## src/rtl/vdp_text_blitter.sv

```systemverilog
// Command-driven glyph/fill renderer feeding the VDP frame buffer, one pixel per clock.
// Optional feature: define VDP_TRANSP_BG_EN to add cmd_transp (skip background pixels).
module vdp_text_blitter #(
  parameter int PIX_W     = 24,
  parameter int VADR_W    = 16,
  parameter int FB_W_LOG2 = 8,
  parameter int CADR_W    = 11,
  parameter int GLYPH_H   = 8
) (
  input  logic                                             CLOCK_50,
  input  logic                                             RESET_N,
  input  logic                                             cmd_valid,
  output logic                                             cmd_ready,
  input  logic                                             cmd_op,
  input  logic [7:0]                                       cmd_char,
  input  logic [FB_W_LOG2-4:0]                             cmd_col,
  input  logic [VADR_W-FB_W_LOG2-$clog2(GLYPH_H)-1:0]      cmd_row,
  input  logic [PIX_W-1:0]                                 cmd_fg,
  input  logic [PIX_W-1:0]                                 cmd_bg,
`ifdef VDP_TRANSP_BG_EN
  input  logic                                             cmd_transp,
`endif
  output logic                                             done,
  output logic [CADR_W-1:0]                                crom_adr,
  input  logic [7:0]                                       crom_q,
  output logic [VADR_W-1:0]                                vram_wadr,
  output logic [PIX_W-1:0]                                 vram_d,
  output logic                                             vram_we
);

  localparam int GH_W  = $clog2(GLYPH_H);
  localparam int COL_W = FB_W_LOG2 - 3;
  localparam int ROW_W = VADR_W - FB_W_LOG2 - GH_W;
  localparam logic [GH_W-1:0] LAST_LINE = GH_W'(GLYPH_H - 1);

  typedef enum logic [2:0] {
    S_IDLE, S_FETCH, S_LATCH, S_DRAW, S_FILL, S_DONE
  } state_t;

  state_t             state_reg, state_next;
  logic [7:0]         char_reg;
  logic [COL_W-1:0]   col_reg;
  logic [ROW_W-1:0]   row_reg;
  logic [PIX_W-1:0]   fg_reg, bg_reg;
  logic [GH_W-1:0]    line_reg;
  logic [2:0]         px_reg;
  logic [7:0]         shift_reg;
  logic [VADR_W-1:0]  fill_reg;
  logic               transp_reg;

  // State register plus the command/datapath registers that advance with it.
  always_ff @(posedge CLOCK_50) begin
    if (!RESET_N) begin
      state_reg <= S_IDLE;
      char_reg  <= '0;
      col_reg   <= '0;
      row_reg   <= '0;
      fg_reg    <= '0;
      bg_reg    <= '0;
      line_reg  <= '0;
      px_reg    <= '0;
      shift_reg <= '0;
      fill_reg  <= '0;
    end else begin
      state_reg <= state_next;
      case (state_reg)
        S_IDLE: begin
          if (cmd_valid) begin
            char_reg <= cmd_char;
            col_reg  <= cmd_col;
            row_reg  <= cmd_row;
            fg_reg   <= cmd_fg;
            bg_reg   <= cmd_bg;
            line_reg <= '0;
            px_reg   <= '0;
            fill_reg <= '0;
          end
        end
        S_LATCH: begin
          shift_reg <= crom_q;
          px_reg    <= '0;
        end
        S_DRAW: begin
          // Leftmost pixel sits in bit 7; shift it out one pixel per clock.
          shift_reg <= {shift_reg[6:0], 1'b0};
          px_reg    <= px_reg + 1'b1;
          if (px_reg == 3'd7) line_reg <= line_reg + 1'b1;
        end
        S_FILL: fill_reg <= fill_reg + 1'b1;
        default: ;
      endcase
    end
  end

`ifdef VDP_TRANSP_BG_EN
  always_ff @(posedge CLOCK_50) begin
    if (!RESET_N)
      transp_reg <= 1'b0;
    else if (state_reg == S_IDLE && cmd_valid)
      transp_reg <= cmd_transp;
  end
`else
  assign transp_reg = 1'b0;
`endif

  always_comb begin
    state_next = state_reg;
    case (state_reg)
      S_IDLE:  if (cmd_valid) state_next = cmd_op ? S_FILL : S_FETCH;
      S_FETCH: state_next = S_LATCH;
      S_LATCH: state_next = S_DRAW;
      S_DRAW: begin
        if (px_reg == 3'd7)
          state_next = (line_reg == LAST_LINE) ? S_DONE : S_FETCH;
      end
      S_FILL:  if (fill_reg == '1) state_next = S_DONE;
      S_DONE:  state_next = S_IDLE;
      default: state_next = S_IDLE;
    endcase
  end

  always_comb begin
    cmd_ready = 1'b0;
    done      = 1'b0;
    vram_we   = 1'b0;
    vram_wadr = '0;
    vram_d    = '0;
    case (state_reg)
      S_IDLE: cmd_ready = 1'b1;
      S_DRAW: begin
        // Address is {cell row, glyph line, cell column, pixel}, so it never leaves the frame.
        vram_we   = shift_reg[7] || !transp_reg;
        vram_wadr = {row_reg, line_reg, col_reg, px_reg};
        vram_d    = shift_reg[7] ? fg_reg : bg_reg;
      end
      S_FILL: begin
        vram_we   = 1'b1;
        vram_wadr = fill_reg;
        vram_d    = bg_reg;
      end
      S_DONE: done = 1'b1;
      default: ;
    endcase
  end

  assign crom_adr = {char_reg, line_reg};

endmodule

```

## config.mk

```make
export PLATFORM = asap7
export DESIGN_NAME = vdp_text_blitter
export DESIGN_NICKNAME = d
export VERILOG_FILES = /design/src/rtl/vdp_text_blitter.sv
export SDC_FILE = /design/constraint.sdc
export NUM_CORES = 1
export LEC_CHECK = 0
export BUFFER_PORTS_ARGS = -buffer_cell BUFx2_ASAP7_75t_R
export CAP_MARGIN = 20
export CELL_PAD_IN_SITES_DETAIL_PLACEMENT = 1
export CELL_PAD_IN_SITES_GLOBAL_PLACEMENT = 1
export CORE_ASPECT_RATIO = 1.4
export CORE_MARGIN = 1.5
export CORE_UTILIZATION = 26
export CORNER = TC
export CTS_BUF_LIST = BUFx8_ASAP7_75t_R
export CTS_CLUSTER_DIAMETER = 15
export DETAILED_ROUTE_END_ITERATION = 16
export GPL_TIMING_DRIVEN = 0
export PLACE_DENSITY = 0.56
export SETUP_SLACK_MARGIN = 30.0
export SYNTH_ARGS = -nofsm -noshare
export SYNTH_HDL_FRONTEND = slang
export SYNTH_SLANG_ARGS = --single-unit
export TNS_END_PERCENT = 1
```

## constraint.sdc

```tcl
# times in ps, capacitances in fF
create_clock -name CLOCK_50 -period 320 [get_ports CLOCK_50]
set_input_delay 16 -clock CLOCK_50 [delete_from_list [all_inputs] [get_ports CLOCK_50]]
set_output_delay 16 -clock CLOCK_50 [all_outputs]
set_load 1 [all_outputs]
```

# After elaboration in Yosys (flattened, before gate mapping)
# Index checks and enable logic that the tools add are counted.
dict set report word_totals {
  register_bits 99
  out_inout_bits 54
}
dict set report classes {
  n_addsub 3
  n_eq_ne 11
  n_mux 19
  reduce_logical 11
}
# operator n
set ops {}
lappend ops {{16-bit one-hot mux with 2 select lines} 2}
lappend ops {{24-bit one-hot mux with 2 select lines} 1}
lappend ops {{24-bit 2-to-1 mux} 1}
lappend ops {{3-bit 2-to-1 mux} 7}
lappend ops {{16-bit by 1-bit adder with 16-bit output (second input constant)} 1}
lappend ops {{16-bit == test (second input constant)} 1}
lappend ops {{16-bit 2-to-1 mux} 1}
lappend ops {{8-bit one-hot mux with 2 select lines} 1}
lappend ops {{3-bit one-hot mux with 5 select lines} 1}
lappend ops {{3-bit == test (second input constant)} 4}
lappend ops {{3-bit one-hot mux with 3 select lines} 1}
lappend ops {{3-bit by 1-bit adder with 3-bit output (second input constant)} 2}
lappend ops {{3-bit by 2-bit == test with 1-bit output (second input constant)} 2}
lappend ops {{2-bit != test (second input constant)} 3}
lappend ops {{3-bit one-hot mux with 2 select lines} 1}
lappend ops {{2-bit AND reduction} 3}
lappend ops {{3-bit AND reduction} 2}
lappend ops {{2-bit nonzero test} 3}
lappend ops {{3-bit by 1-bit == test with 1-bit output (second input constant)} 1}
lappend ops {{3-bit zero test} 1}
lappend ops {{1-bit 2-to-1 mux} 3}
lappend ops {{3-bit nonzero test} 1}
lappend ops {{2-bit OR reduction} 1}

# Longest topological paths before layout
# Gate-level depths: netlist (run 1).
dict set report logic_depth {
  ltp_word 4
  mapped_depth 7
  depth_no_buf 5
}

# Worst setup path after synthesis (run 1)
# Ideal clock, no wire load.
dict set report synth_path {
  path_type {flip-flop to flip-flop}
  from {register fill_reg[1]}
  to {register fill_reg[12]}
  arrival_time_ps 249.1
  required_time_ps 305.0
  slack_ps 55.9
  path_stages_with_launch 7
  n_path_buf 1
  synth_period_minus_slack_ps 264.1
  cell_sequence {DFFHQNx1 BUFx6f OR4x1 AO211x2 OR4x2 XOR2x2 AND2x4}
}
dict set report synth_via {
  elab_chain_len 2
}
# element line
set synth_lines {}
lappend synth_lines {{start, declared} 48} ;# logic [VADR_W-1:0] fill_reg;
lappend synth_lines {{start signal, assigned} 89} ;# S_FILL: fill_reg <= fill_reg + 1'b1;
lappend synth_lines {{16-bit by 1-bit adder with 16-bit output} 89}
lappend synth_lines {{16-bit one-hot mux with 2 select lines} 66} ;# case (state_reg)
# Every way passes these cells.
# A chain may end at the register's enable or synchronous reset.

# Worst setup path in the final report (run 1)
dict set report layout_path {
  from {register state_reg[0]}
  to {output port vram_d[2]}
}
dict set report layout_via {
  elab_chain_len 2
  elab_cells_between_ends 3
  classes_between {eq/ne: 2; mux: 1}
}
# element line
set layout_lines {}
lappend layout_lines {{start, declared} 40} ;# state_t state_reg, state_next;
lappend layout_lines {{start signal, assigned} 65} ;# state_reg <= state_next;
lappend layout_lines {{3-bit == test or 3-bit by 2-bit == test with 1-bit output (tied branches)} 128} ;# case (state_reg)
lappend layout_lines {{24-bit one-hot mux with 2 select lines *} 128}
lappend layout_lines {{end, declared} 27} ;# output logic [PIX_W-1:0] vram_d,
# Every way passes the cells marked *; elsewhere a longest branch is shown, timed or not.

==> run_results.csv, run 1 <==
group,metric,value,unit
floorplanning,std_cell_rows,69,
clock_network,cts_buffers,9,
power_and_ir_drop,p_clk_frac,0.162,
timing,hold_viol,0,
worst_setup_path,crit_fanout,6,
drt,dr.pass1.iters,3,
timing,max_freq,3326,MHz
place,dp_slack,6.951,ps
yosys,netlist_top_cells_area,"DFFHQNx1 (43%), OA211x2 (14%), NAND2x1 (10%)",
drt,via_per_inst,6.330,
drt,finalWirelength,1994,um
global_route,grt_max_degree,17,
timing,fin_skew,3.953,ps
yosys,synth_cell_types,29,
worst_setup_path,critPathArrivalTime,285,ps
clock_network,clk_pin_slew,21,ps
timing,period_needed,300.6,ps
floorplanning,design.die.area,362.7,um2
worst_setup_path,timing.rr.start,"state_reg[0]$_SDFFE_PN0P_",
clock_network,htree_levels,3,
power_and_ir_drop,pwr-share-seq,0.403,
yosys,yosysTopAreaCell,"DFFHQNx1",
drt,wire_per_inst,2.385,um
yosys,syn_area,66.63,um2
floorplanning,num_io_pins,132,
final_layout,layout_common_cells,"BUFx2 (215), DFFHQNx1 (99), OA211x2 (79), NAND2x1 (76), OAI22x1 (39)",
worst_setup_path,end_kind,"output pin",
worst_setup_path,critical_path.startpoint_type,"register",
flow_run,max_cap_viol_count,0,
worst_setup_path,worstPathRequired,304,ps
timing,fin_ws,19.37,ps
worst_setup_path,critPathKind,"reg2out",
yosys,synth_top_area_frac,0.4333,
timing,slew_violations,0,
power_and_ir_drop,power_density,17280,nW/um2
yosys,syn-num-nets,549,
yosys,ys_ff_latch,99,
floorplanning,die_w,16.53,um
power_and_ir_drop,power_leakage,0.08208,uW
power_and_ir_drop,switching_share,0.3558,
global_route,grt_pass1_wl,3004,um
drt,num_vias,5292,
drt,drt-initial-drc-count,102,
timing,rsz0062_at_grt,"yes",
timing,finalSetupTns,0,ps
yosys,synth_cells,471,
global_route,grtUsageTotal,0.06727,
final_layout,n_antenna_cell,0,
power_and_ir_drop,power.internal,1001,uW
timing,final-setup-viol-count,0,
clock_network,cts_buffer_depth,2,
timing,timing.final.crit_share,0.9395,
place,portBuffers,131,
drt,remaining_drc_errors,0,
floorplanning,initial_core_util,0.2649,
floorplanning,die_h,21.94,um
final_layout,nNetsFinal,771,
run_status,status,"complete, no violations",
yosys,postSynthAreaPerCell,0.1415,um2
final_layout,multi_input_area,33.52,um2
floorplanning,core,251.5,um2
worst_setup_path,r2r_cells,7,
clock_network,cts_tree,"built",
power_and_ir_drop,pwr-share-comb,0.436,
worst_hold_path,holdCritPathClass,"in2reg",
global_route,grt_pass1_vias,5567,
yosys,seq_area_frac_synth,0.4333,
worst_setup_path,r2r_end,"col_reg[3]$_SDFFE_PN0P_",
power_and_ir_drop,ir_worst_vdd,3.297,mV
timing,hold_ws,4.904,ps
timing,tightest_slew,62.51,ps
global_route,grt_remaining_overflow,0,
final_layout,drive_gt1_frac,0.5544,
timing,max-slew-margin-rel,0.8047,
final_layout,regArea,28.87,um2
place,dp_hpwl,1549,um
clock_network,root_buffer,"BUFx8",
worst_setup_path,ff2ff_setup_slack,31,ps
clock_network,cts.sinks,99,
power_and_ir_drop,switchingPower,553.1,uW
final_layout,syn_to_final_growth,35.01,%
final_layout,fillers,1500,
worst_hold_path,hold_depth,3,
final_layout,final_common_cell,"BUFx2",
drt,postRouteAntennaNets,0,
worst_hold_path,whs_endpoint,"line_reg[2]$_SDFFE_PN0P_",
place,place_congestion,0.5550,
yosys,yosysWarnings,1,
clock_network,clk_latency,57,ps
worst_hold_path,hold_start,"RESET_N",
==> per-layer routing <==
layer  up-vias  wire length (um)  GRT usage
M1        2128                 -          -
M2        2867               716     0.1258
M3         203              1051     0.1497
M4          94               119    0.02025
M5           0               106    0.02844
M6           0                 0          0
M7           -                 0          0
==> per-stage QoR <==
stage,power (uW),cell area (um2),utilization,instances
2_1_floorplan,1127,66.63,-,471
3_3_place_gp,1246,80.20,0.3189,740
3_5_place_dp,1253,80.20,0.3189,740
4_1_cts,1567,89.86,0.3573,835
5_1_grt,1618,89.96,0.3577,836
6_report,1554,89.96,0.3577,836
==> cell usage after synthesis <==
master and n:
AND4x1 3, NAND2x1 79, BUFx4f 1, AO21x1 24, XOR2x2 5, OAI21x1 5, OAI22x1 39, OR4x1 4
BUFx12f 2, OR3x1 9, AO211x2 2, DFFHQNx1 99, AND3x1 10, XNOR2x2 1, AND2x4 2, AO32x1 3
OA211x2 79, OR4x2 2, BUFx2 31, AND2x2 12, BUFx6f 2, BUFx3 4, AOI21x1 4, AOI211x1 2
OA21x2 6, NOR2x1 9, OR2x2 7, OR5x1 1, INVx1 24
==> cell families after synthesis <==
family / after synthesis / synth area share
AO/OA/AOI/OAI: 164 / 0.2976
AND/OR/NAND/NOR: 138 / 0.1858
flip-flops: 99 / 0.4333
buffers and inverters: 64 / 0.06893
XOR/XNOR: 6 / 0.01444
==> power by group through the flow <==
stage	logic, uW	registers [uW]	clock network (uW)
finish	677	626	251
global route	718	632	268
CTS	684	627	256
detailed placement	611	642	0
global placement	605	642	0
floorplan	495	633	0
==> how the worst max path moves through the flow <==
stage / from / to / depth (start not counted)
finish: state_reg[0]$_SDFFE_PN0P_ / vram_d[2] / 8
detailed placement: state_reg[0]$_SDFFE_PN0P_ / vram_d[22] / 7
floorplan: fill_reg[1]$_SDFFE_PN0P_ / fill_reg[12]$_SDFFE_PN0P_ / 6
global placement: state_reg[0]$_SDFFE_PN0P_ / vram_d[22] / 7
global route: state_reg[0]$_SDFFE_PN0P_ / vram_d[18] / 8
CTS: state_reg[0]$_SDFFE_PN0P_ / vram_d[2] / 8
==> critical path, stage by stage (launching register included) <==
cell      delay, ps
DFFHQNx1         60
BUFx6f           25
NOR2x2           15
NAND2x2          14
OA21x2           27
BUFx6f           24
BUFx6f           23
OAI22x1          14
BUFx3            22
==> repair_timing <==
action                                  CTS  global route
endpoints found under the setup margin   41           101
cloned                                    2             0
endpoints found under the hold margin    66             0
pin swaps                                 4             0
setup buffers                            11             1
hold buffers                             66             0
gates resized for setup                  35             1
==> final cells by class <==
class | instances | share of cell area
Tap cell | 138 | 0.04473
Timing Repair Buffer | 211 | 0.1794
Sequential cell | 99 | 0.3209
Clock buffer | 10 | 0.01945
Buffer | 40 | 0.04344
Inverter | 24 | 0.01183
Multi-Input combinational cell | 308 | 0.3726
Clock inverter | 6 | 0.007618
(Power assumes the default switching activity.)
==> run 2: changes to the inputs <==
--- a/config.mk
+++ b/config.mk
@@ -10,14 +10,13 @@
 export CELL_PAD_IN_SITES_DETAIL_PLACEMENT = 1
 export CELL_PAD_IN_SITES_GLOBAL_PLACEMENT = 1
 export CORE_ASPECT_RATIO = 1.4
-export CORE_MARGIN = 1.5
-export CORE_UTILIZATION = 26
+export CORE_UTILIZATION = 44
 export CORNER = TC
 export CTS_BUF_LIST = BUFx8_ASAP7_75t_R
 export CTS_CLUSTER_DIAMETER = 15
 export DETAILED_ROUTE_END_ITERATION = 16
 export GPL_TIMING_DRIVEN = 0
-export PLACE_DENSITY = 0.56
+export PLACE_DENSITY = 0.85
 export SETUP_SLACK_MARGIN = 30.0
 export SYNTH_ARGS = -nofsm -noshare
 export SYNTH_HDL_FRONTEND = slang
==> run_results.csv, run 2 (synthesis results as in run 1) <==
group,metric,value,unit
run_status,status,"complete, no violations",
global_route,grt_pass1_wl,2850,um
drt,wire_per_inst,2.267,um
timing,finalSetupTns,0,ps
clock_network,clk_pin_slew,18,ps
final_layout,layout_common_cells,"BUFx2 (212), DFFHQNx1 (99), OA211x2 (79), NAND2x1 (76), OAI22x1 (39)",
drt,drt-initial-drc-count,97,
worst_setup_path,path_buf_inv,3,
timing,period_needed,295.3,ps
floorplanning,initial_core_util,0.4491,
power_and_ir_drop,power.internal,1025,uW
worst_setup_path,ff2ff_setup_slack,30,ps
worst_setup_path,crit_top_cell,"BUFx6f",
timing,max-slew-margin-rel,0.7961,
timing,hold_viol,0,
worst_setup_path,cpPeakStageDelay,59,ps
clock_network,cts_tree,"built",
timing,fin_skew,3.311,ps
floorplanning,core,148.4,um2
drt,dr.pass1.iters,3,
power_and_ir_drop,switchingPower,547.6,uW
power_and_ir_drop,p_clk_frac,0.154,
worst_setup_path,worstPathRequired,304,ps
worst_setup_path,slowest_stage,"DFFHQNx1",
global_route,grtUsageTotal,0.1088,
final_layout,drive_gt1_frac,0.5581,
worst_setup_path,critPathArrivalTime,279,ps
timing,max_freq,3386,MHz
final_layout,fillers,1093,
power_and_ir_drop,power,1573,uW
worst_setup_path,crit_fanout,10,
worst_setup_path,critPathKind,"reg2out",
floorplanning,std_cell_rows,53,
power_and_ir_drop,ir_worst_vdd,7.394,mV
clock_network,clk_latency,55,ps
place,portBuffers,131,
power_and_ir_drop,switching_share,0.3482,
timing,rsz0062_at_grt,"yes",
clock_network,root_buffer,"BUFx8",
global_route,grt_max_degree,15,
drt,num_vias,5529,
power_and_ir_drop,power_leakage,0.08401,uW
worst_setup_path,critical_path.startpoint_type,"register",
timing,slew_violations,0,
floorplanning,die_h,16.56,um
floorplanning,num_io_pins,132,
power_and_ir_drop,pwr-share-seq,0.400,
clock_network,cts_buffers,9,
final_layout,syn_to_final_growth,34.55,%
worst_hold_path,holdCritPathClass,"in2reg",
worst_setup_path,worstPathCellList,"BUFx6f > NOR2x2 > AND2x2 > NAND2x2 > BUFx6f > OAI22x1 > BUFx3",
drt,remaining_drc_errors,0,
final_layout,nNetsFinal,780,
worst_setup_path,end_kind,"output pin",
global_route,grt_pass1_vias,5638,
drt,via_per_inst,6.809,
power_and_ir_drop,pwr-share-comb,0.447,
flow_run,max_cap_viol_count,0,
worst_setup_path,path_delay_family,"buffers and inverters",
drt,finalWirelength,1841,um
clock_network,htree_levels,3,
clock_network,cts.sinks,99,
final_layout,final_common_cell,"BUFx2",
timing,tightest_slew,65.25,ps
floorplanning,die_w,12.40,um
floorplanning,design.die.area,205.3,um2
final_layout,n_antenna_cell,0,
timing,fin_ws,24.69,ps
global_route,grt_remaining_overflow,0,
timing,timing.final.crit_share,0.9228,
drt,postRouteAntennaNets,0,
clock_network,cts_buffer_depth,2,
place,place_congestion,0.5206,
timing,final-setup-viol-count,0,
place,dp_hpwl,1294,um
place,dp_slack,13.70,ps
power_and_ir_drop,power_density,17540,nW/um2
## run 2: final cells by class
type | instances | area [um2] | area share
multi-input combinational | 308 | 33.46 | 0.3732
clock buffer | 11 | 1.925 | 0.02147
sequential | 99 | 28.87 | 0.3220
timing repair buffer | 220 | 16.97 | 0.1893
clock inverter | 4 | 0.2187 | 0.002439
buffer | 40 | 4.053 | 0.04521
inverter | 24 | 1.064 | 0.01187
tap | 106 | 3.091 | 0.03448
## run 2: metal layers
layer  part of all wire  wire [um]  global-route usage
M7                    0          0                   0
M6                    0          0                   0
M5                0.059        108             0.05012
M4                0.070        128             0.02423
M3                 0.54        996              0.2450
M2                 0.33        607              0.2054
## run 2: final timing paths
check / start / to / depth (start not counted)
worst min register to register: fill_reg[11]$_SDFFE_PN0P_ / fill_reg[11]$_SDFFE_PN0P_ / 1
worst max register to register: state_reg[0]$_SDFFE_PN0P_ / row_reg[2]$_SDFFE_PN0P_ / 7
worst max-delay path: state_reg[0]$_SDFFE_PN0P_ / vram_d[3] / 7
worst min-delay path: cmd_char[3] / char_reg[3]$_SDFFE_PN0P_ / 3
## run 2: tightest hold or removal path, stage by stage
cell and delay [ps]:
BUFx2 15, BUFx2 17, OA211x2 30
## run 2: what timing repair did
item	4_1_cts	5_1_grt
setup endpoints to repair	40	99
hold endpoints to repair	66	0
hold buffers	66	0
setup buffers	15	6
gates cloned	2	0
pin swaps	3	1
gates resized for setup	35	5
## run 2: metrics by stage
stage / hold slack [ps] / cells / utilization / area (um2)
floorplan: 35.40 / 471 / - / 66.63
global route: 5.968 / 812 / 0.6043 / 89.65
finish: 9.133 / 812 / 0.6043 / 89.65
global placement: 51.78 / 708 / 0.5343 / 79.27
detailed placement: 51.93 / 708 / 0.5343 / 79.27
CTS: 6.790 / 806 / 0.5992 / 88.89
## run 2: power by group through the flow
stage                     Sequential, uW  Combinational (uW)  Clock, uW
after CTS                            628                 679        242
after global placement               640                 592          0
after floorplan                      633                 495          0
after global routing                 634                 734        253
final                                629                 702        241
after detailed placement             641                 602          0
==> run 3: changes to the inputs <==
--- a/config.mk
+++ b/config.mk
@@ -17,7 +17,7 @@
 export DETAILED_ROUTE_END_ITERATION = 16
 export GPL_TIMING_DRIVEN = 0
 export PLACE_DENSITY = 0.85
-export SETUP_SLACK_MARGIN = 30.0
+export SETUP_SLACK_MARGIN = 20.0
 export SYNTH_ARGS = -nofsm -noshare
 export SYNTH_HDL_FRONTEND = slang
 export SYNTH_SLANG_ARGS = --single-unit
==> run_results.csv, run 3 (synthesis results as in run 1) <==
group,metric,value,unit
run_status,status,"complete, no violations",
clock_network,cts.sinks,99,
worst_setup_path,critPathArrivalTime,284,ps
drt,m3_wirelength,989,um
floorplanning,std_cell_rows,53,
worst_setup_path,critPathKind,"reg2out",
timing,rsz0062_at_grt,"yes",
drt,finalWirelength,1829,um
drt,num_vias,5514,
floorplanning,die_h,16.56,um
final_layout,syn_to_final_growth,33.65,%
power_and_ir_drop,power_leakage,0.08281,uW
worst_setup_path,cpPeakStageDelay,55,ps
drt,drt-initial-drc-count,117,
drt,dr.pass1.iters,3,
drt,postRouteAntennaNets,0,
final_layout,fillers,1088,
timing,final-setup-viol-count,0,
timing,max-slew-margin-rel,0.7922,
timing,timing.final.crit_share,0.9361,
timing,period_needed,299.5,ps
final_layout,multi_input_area,33.46,um2
worst_setup_path,worstPathCellList,"BUFx6f > NOR2x2 > AND2x2 > NAND2x2 > BUFx6f > OAI22x1 > BUFx3",
power_and_ir_drop,power_density,17540,nW/um2
global_route,grt_pass1_vias,5520,
final_layout,final_common_cell,"BUFx2",
timing,hold_viol,0,
place,dp_hpwl,1294,um
drt,remaining_drc_errors,0,
place,portBuffers,131,
worst_setup_path,critical_path.startpoint_type,"register",
drt,wl_m4,137,um
drt,wire_per_inst,2.272,um
worst_hold_path,holdCritPathClass,"in2reg",
power_and_ir_drop,ir_worst_vdd,6.476,mV
worst_setup_path,end_kind,"output pin",
worst_setup_path,slowest_stage,"DFFHQNx1",
worst_setup_path,crit_top_cell,"BUFx6f",
timing,tightest_slew,66.51,ps
timing,finalSetupTns,0,ps
final_layout,final_util,0.6002,
worst_setup_path,worstPathRequired,304,ps
global_route,grt_max_degree,15,
floorplanning,design.die.area,205.3,um2
global_route,grt_pass1_wl,2766,um
final_layout,nNetsFinal,773,
floorplanning,initial_core_util,0.4491,
floorplanning,num_io_pins,132,
drt,drt-m2-wl,599,um
floorplanning,die_w,12.40,um
final_layout,regArea,28.87,um2
final_layout,n_antenna_cell,0,
timing,fin_skew,3.453,ps
worst_setup_path,crit_fanout,10,
drt,via_per_inst,6.850,
clock_network,root_buffer,"BUFx8",
clock_network,clk_latency,56,ps
clock_network,cts_tree,"built",
global_route,grt_remaining_overflow,0,
clock_network,cts_buffer_depth,2,
place,place_congestion,0.5206,
final_layout,drive_gt1_frac,0.5536,
clock_network,clk_pin_slew,18,ps
final_layout,layout_common_cells,"BUFx2 (215), DFFHQNx1 (99), OA211x2 (79), NAND2x1 (76), OAI22x1 (39)",
flow_run,max_cap_viol_count,0,
floorplanning,core,148.4,um2
global_route,grtUsageTotal,0.1056,
clock_network,htree_levels,3,
timing,slew_violations,0,
timing,max_freq,3338,MHz
clock_network,cts_buffers,9,
==> run 3: cell types whose count changed in the layout (fill, tap and decap cells not counted) <==
| cell | previous run | this run |
|---|---|---|
| BUFx3 | 34 | 23 |
| BUFx2 | 212 | 215 |
| BUFx6f | 8 | 9 |
==> run 3: path summary, 6_finish.rpt <==
path                             start                         to  slack (ps)  cells after the start
min                            RESET_N   line_reg[2]$_SDFFE_PN0P_           8                      3
max          state_reg[1]$_SDFFE_PN0P_                  vram_d[3]          20                      7
min reg2reg  fill_reg[11]$_SDFFE_PN0P_  fill_reg[11]$_SDFFE_PN0P_          63                      1
max reg2reg  state_reg[0]$_SDFFE_PN0P_    col_reg[3]$_SDFFE_PN0P_          24                      7
==> run 3: layer usage <==
layer  global-route usage  vias up  share of wire
M3                 0.2346      299           0.54
M6                      0        0              0
M2                 0.2015     2977           0.33
M7                      0        -              0
M5                0.04681        2          0.056
M1                      -     2131              -
M4                0.02738      105          0.075
==> run 3: metrics by stage <==
stage	setup WS (ps)	hold slack, ps	cells	power (uW)	area [um2]
after CTS	16.33	6.790	797	1515	87.52
after detailed placement	13.70	51.93	708	1243	79.27
after global placement	15.55	51.78	708	1232	79.27
after global routing	10.86	5.695	805	1610	89.05
final	20.46	7.775	805	1562	89.05
after floorplan	55.86	35.40	471	1127	66.63
==> run 3: worst max-delay path, delay by kind of cell (launching register included) <==
family,cells,cell delay (ps)
AO/OA/AOI/OAI,1,16
buffers and inverters,3,74
flip-flops,1,55
AND/OR/NAND/NOR,3,76
==> run 3: power breakdown <==
part / internal (uW) / leakage (uW) / total (uW) / switching [uW]
Clock: 120 / 0.00281 / 242 / 122
Combinational: 349 / 0.0578 / 692 / 342
Sequential: 547 / 0.0222 / 629 / 82.2
==> run 3: what timing repair did <==
| action | 4_1_cts | 5_1_grt |
|---|---|---|
| pin swaps | 3 | 1 |
| endpoints found under the hold margin | 66 | 0 |
| gates cloned | 0 | 2 |
| setup buffers | 8 | 6 |
| gates resized for setup | 16 | 21 |
| hold buffers | 66 | 0 |
| setup endpoints to repair | 40 | 45 |
==> run 3: cell type report <==
cell class | count | share of cell area
buffer | 40 | 0.04551
multi-input combinational | 308 | 0.3757
sequential | 99 | 0.3242
clock inverter | 4 | 0.002456
inverter | 24 | 0.01195
clock buffer | 11 | 0.02161
tap | 106 | 0.03471
timing repair buffer | 213 | 0.1839
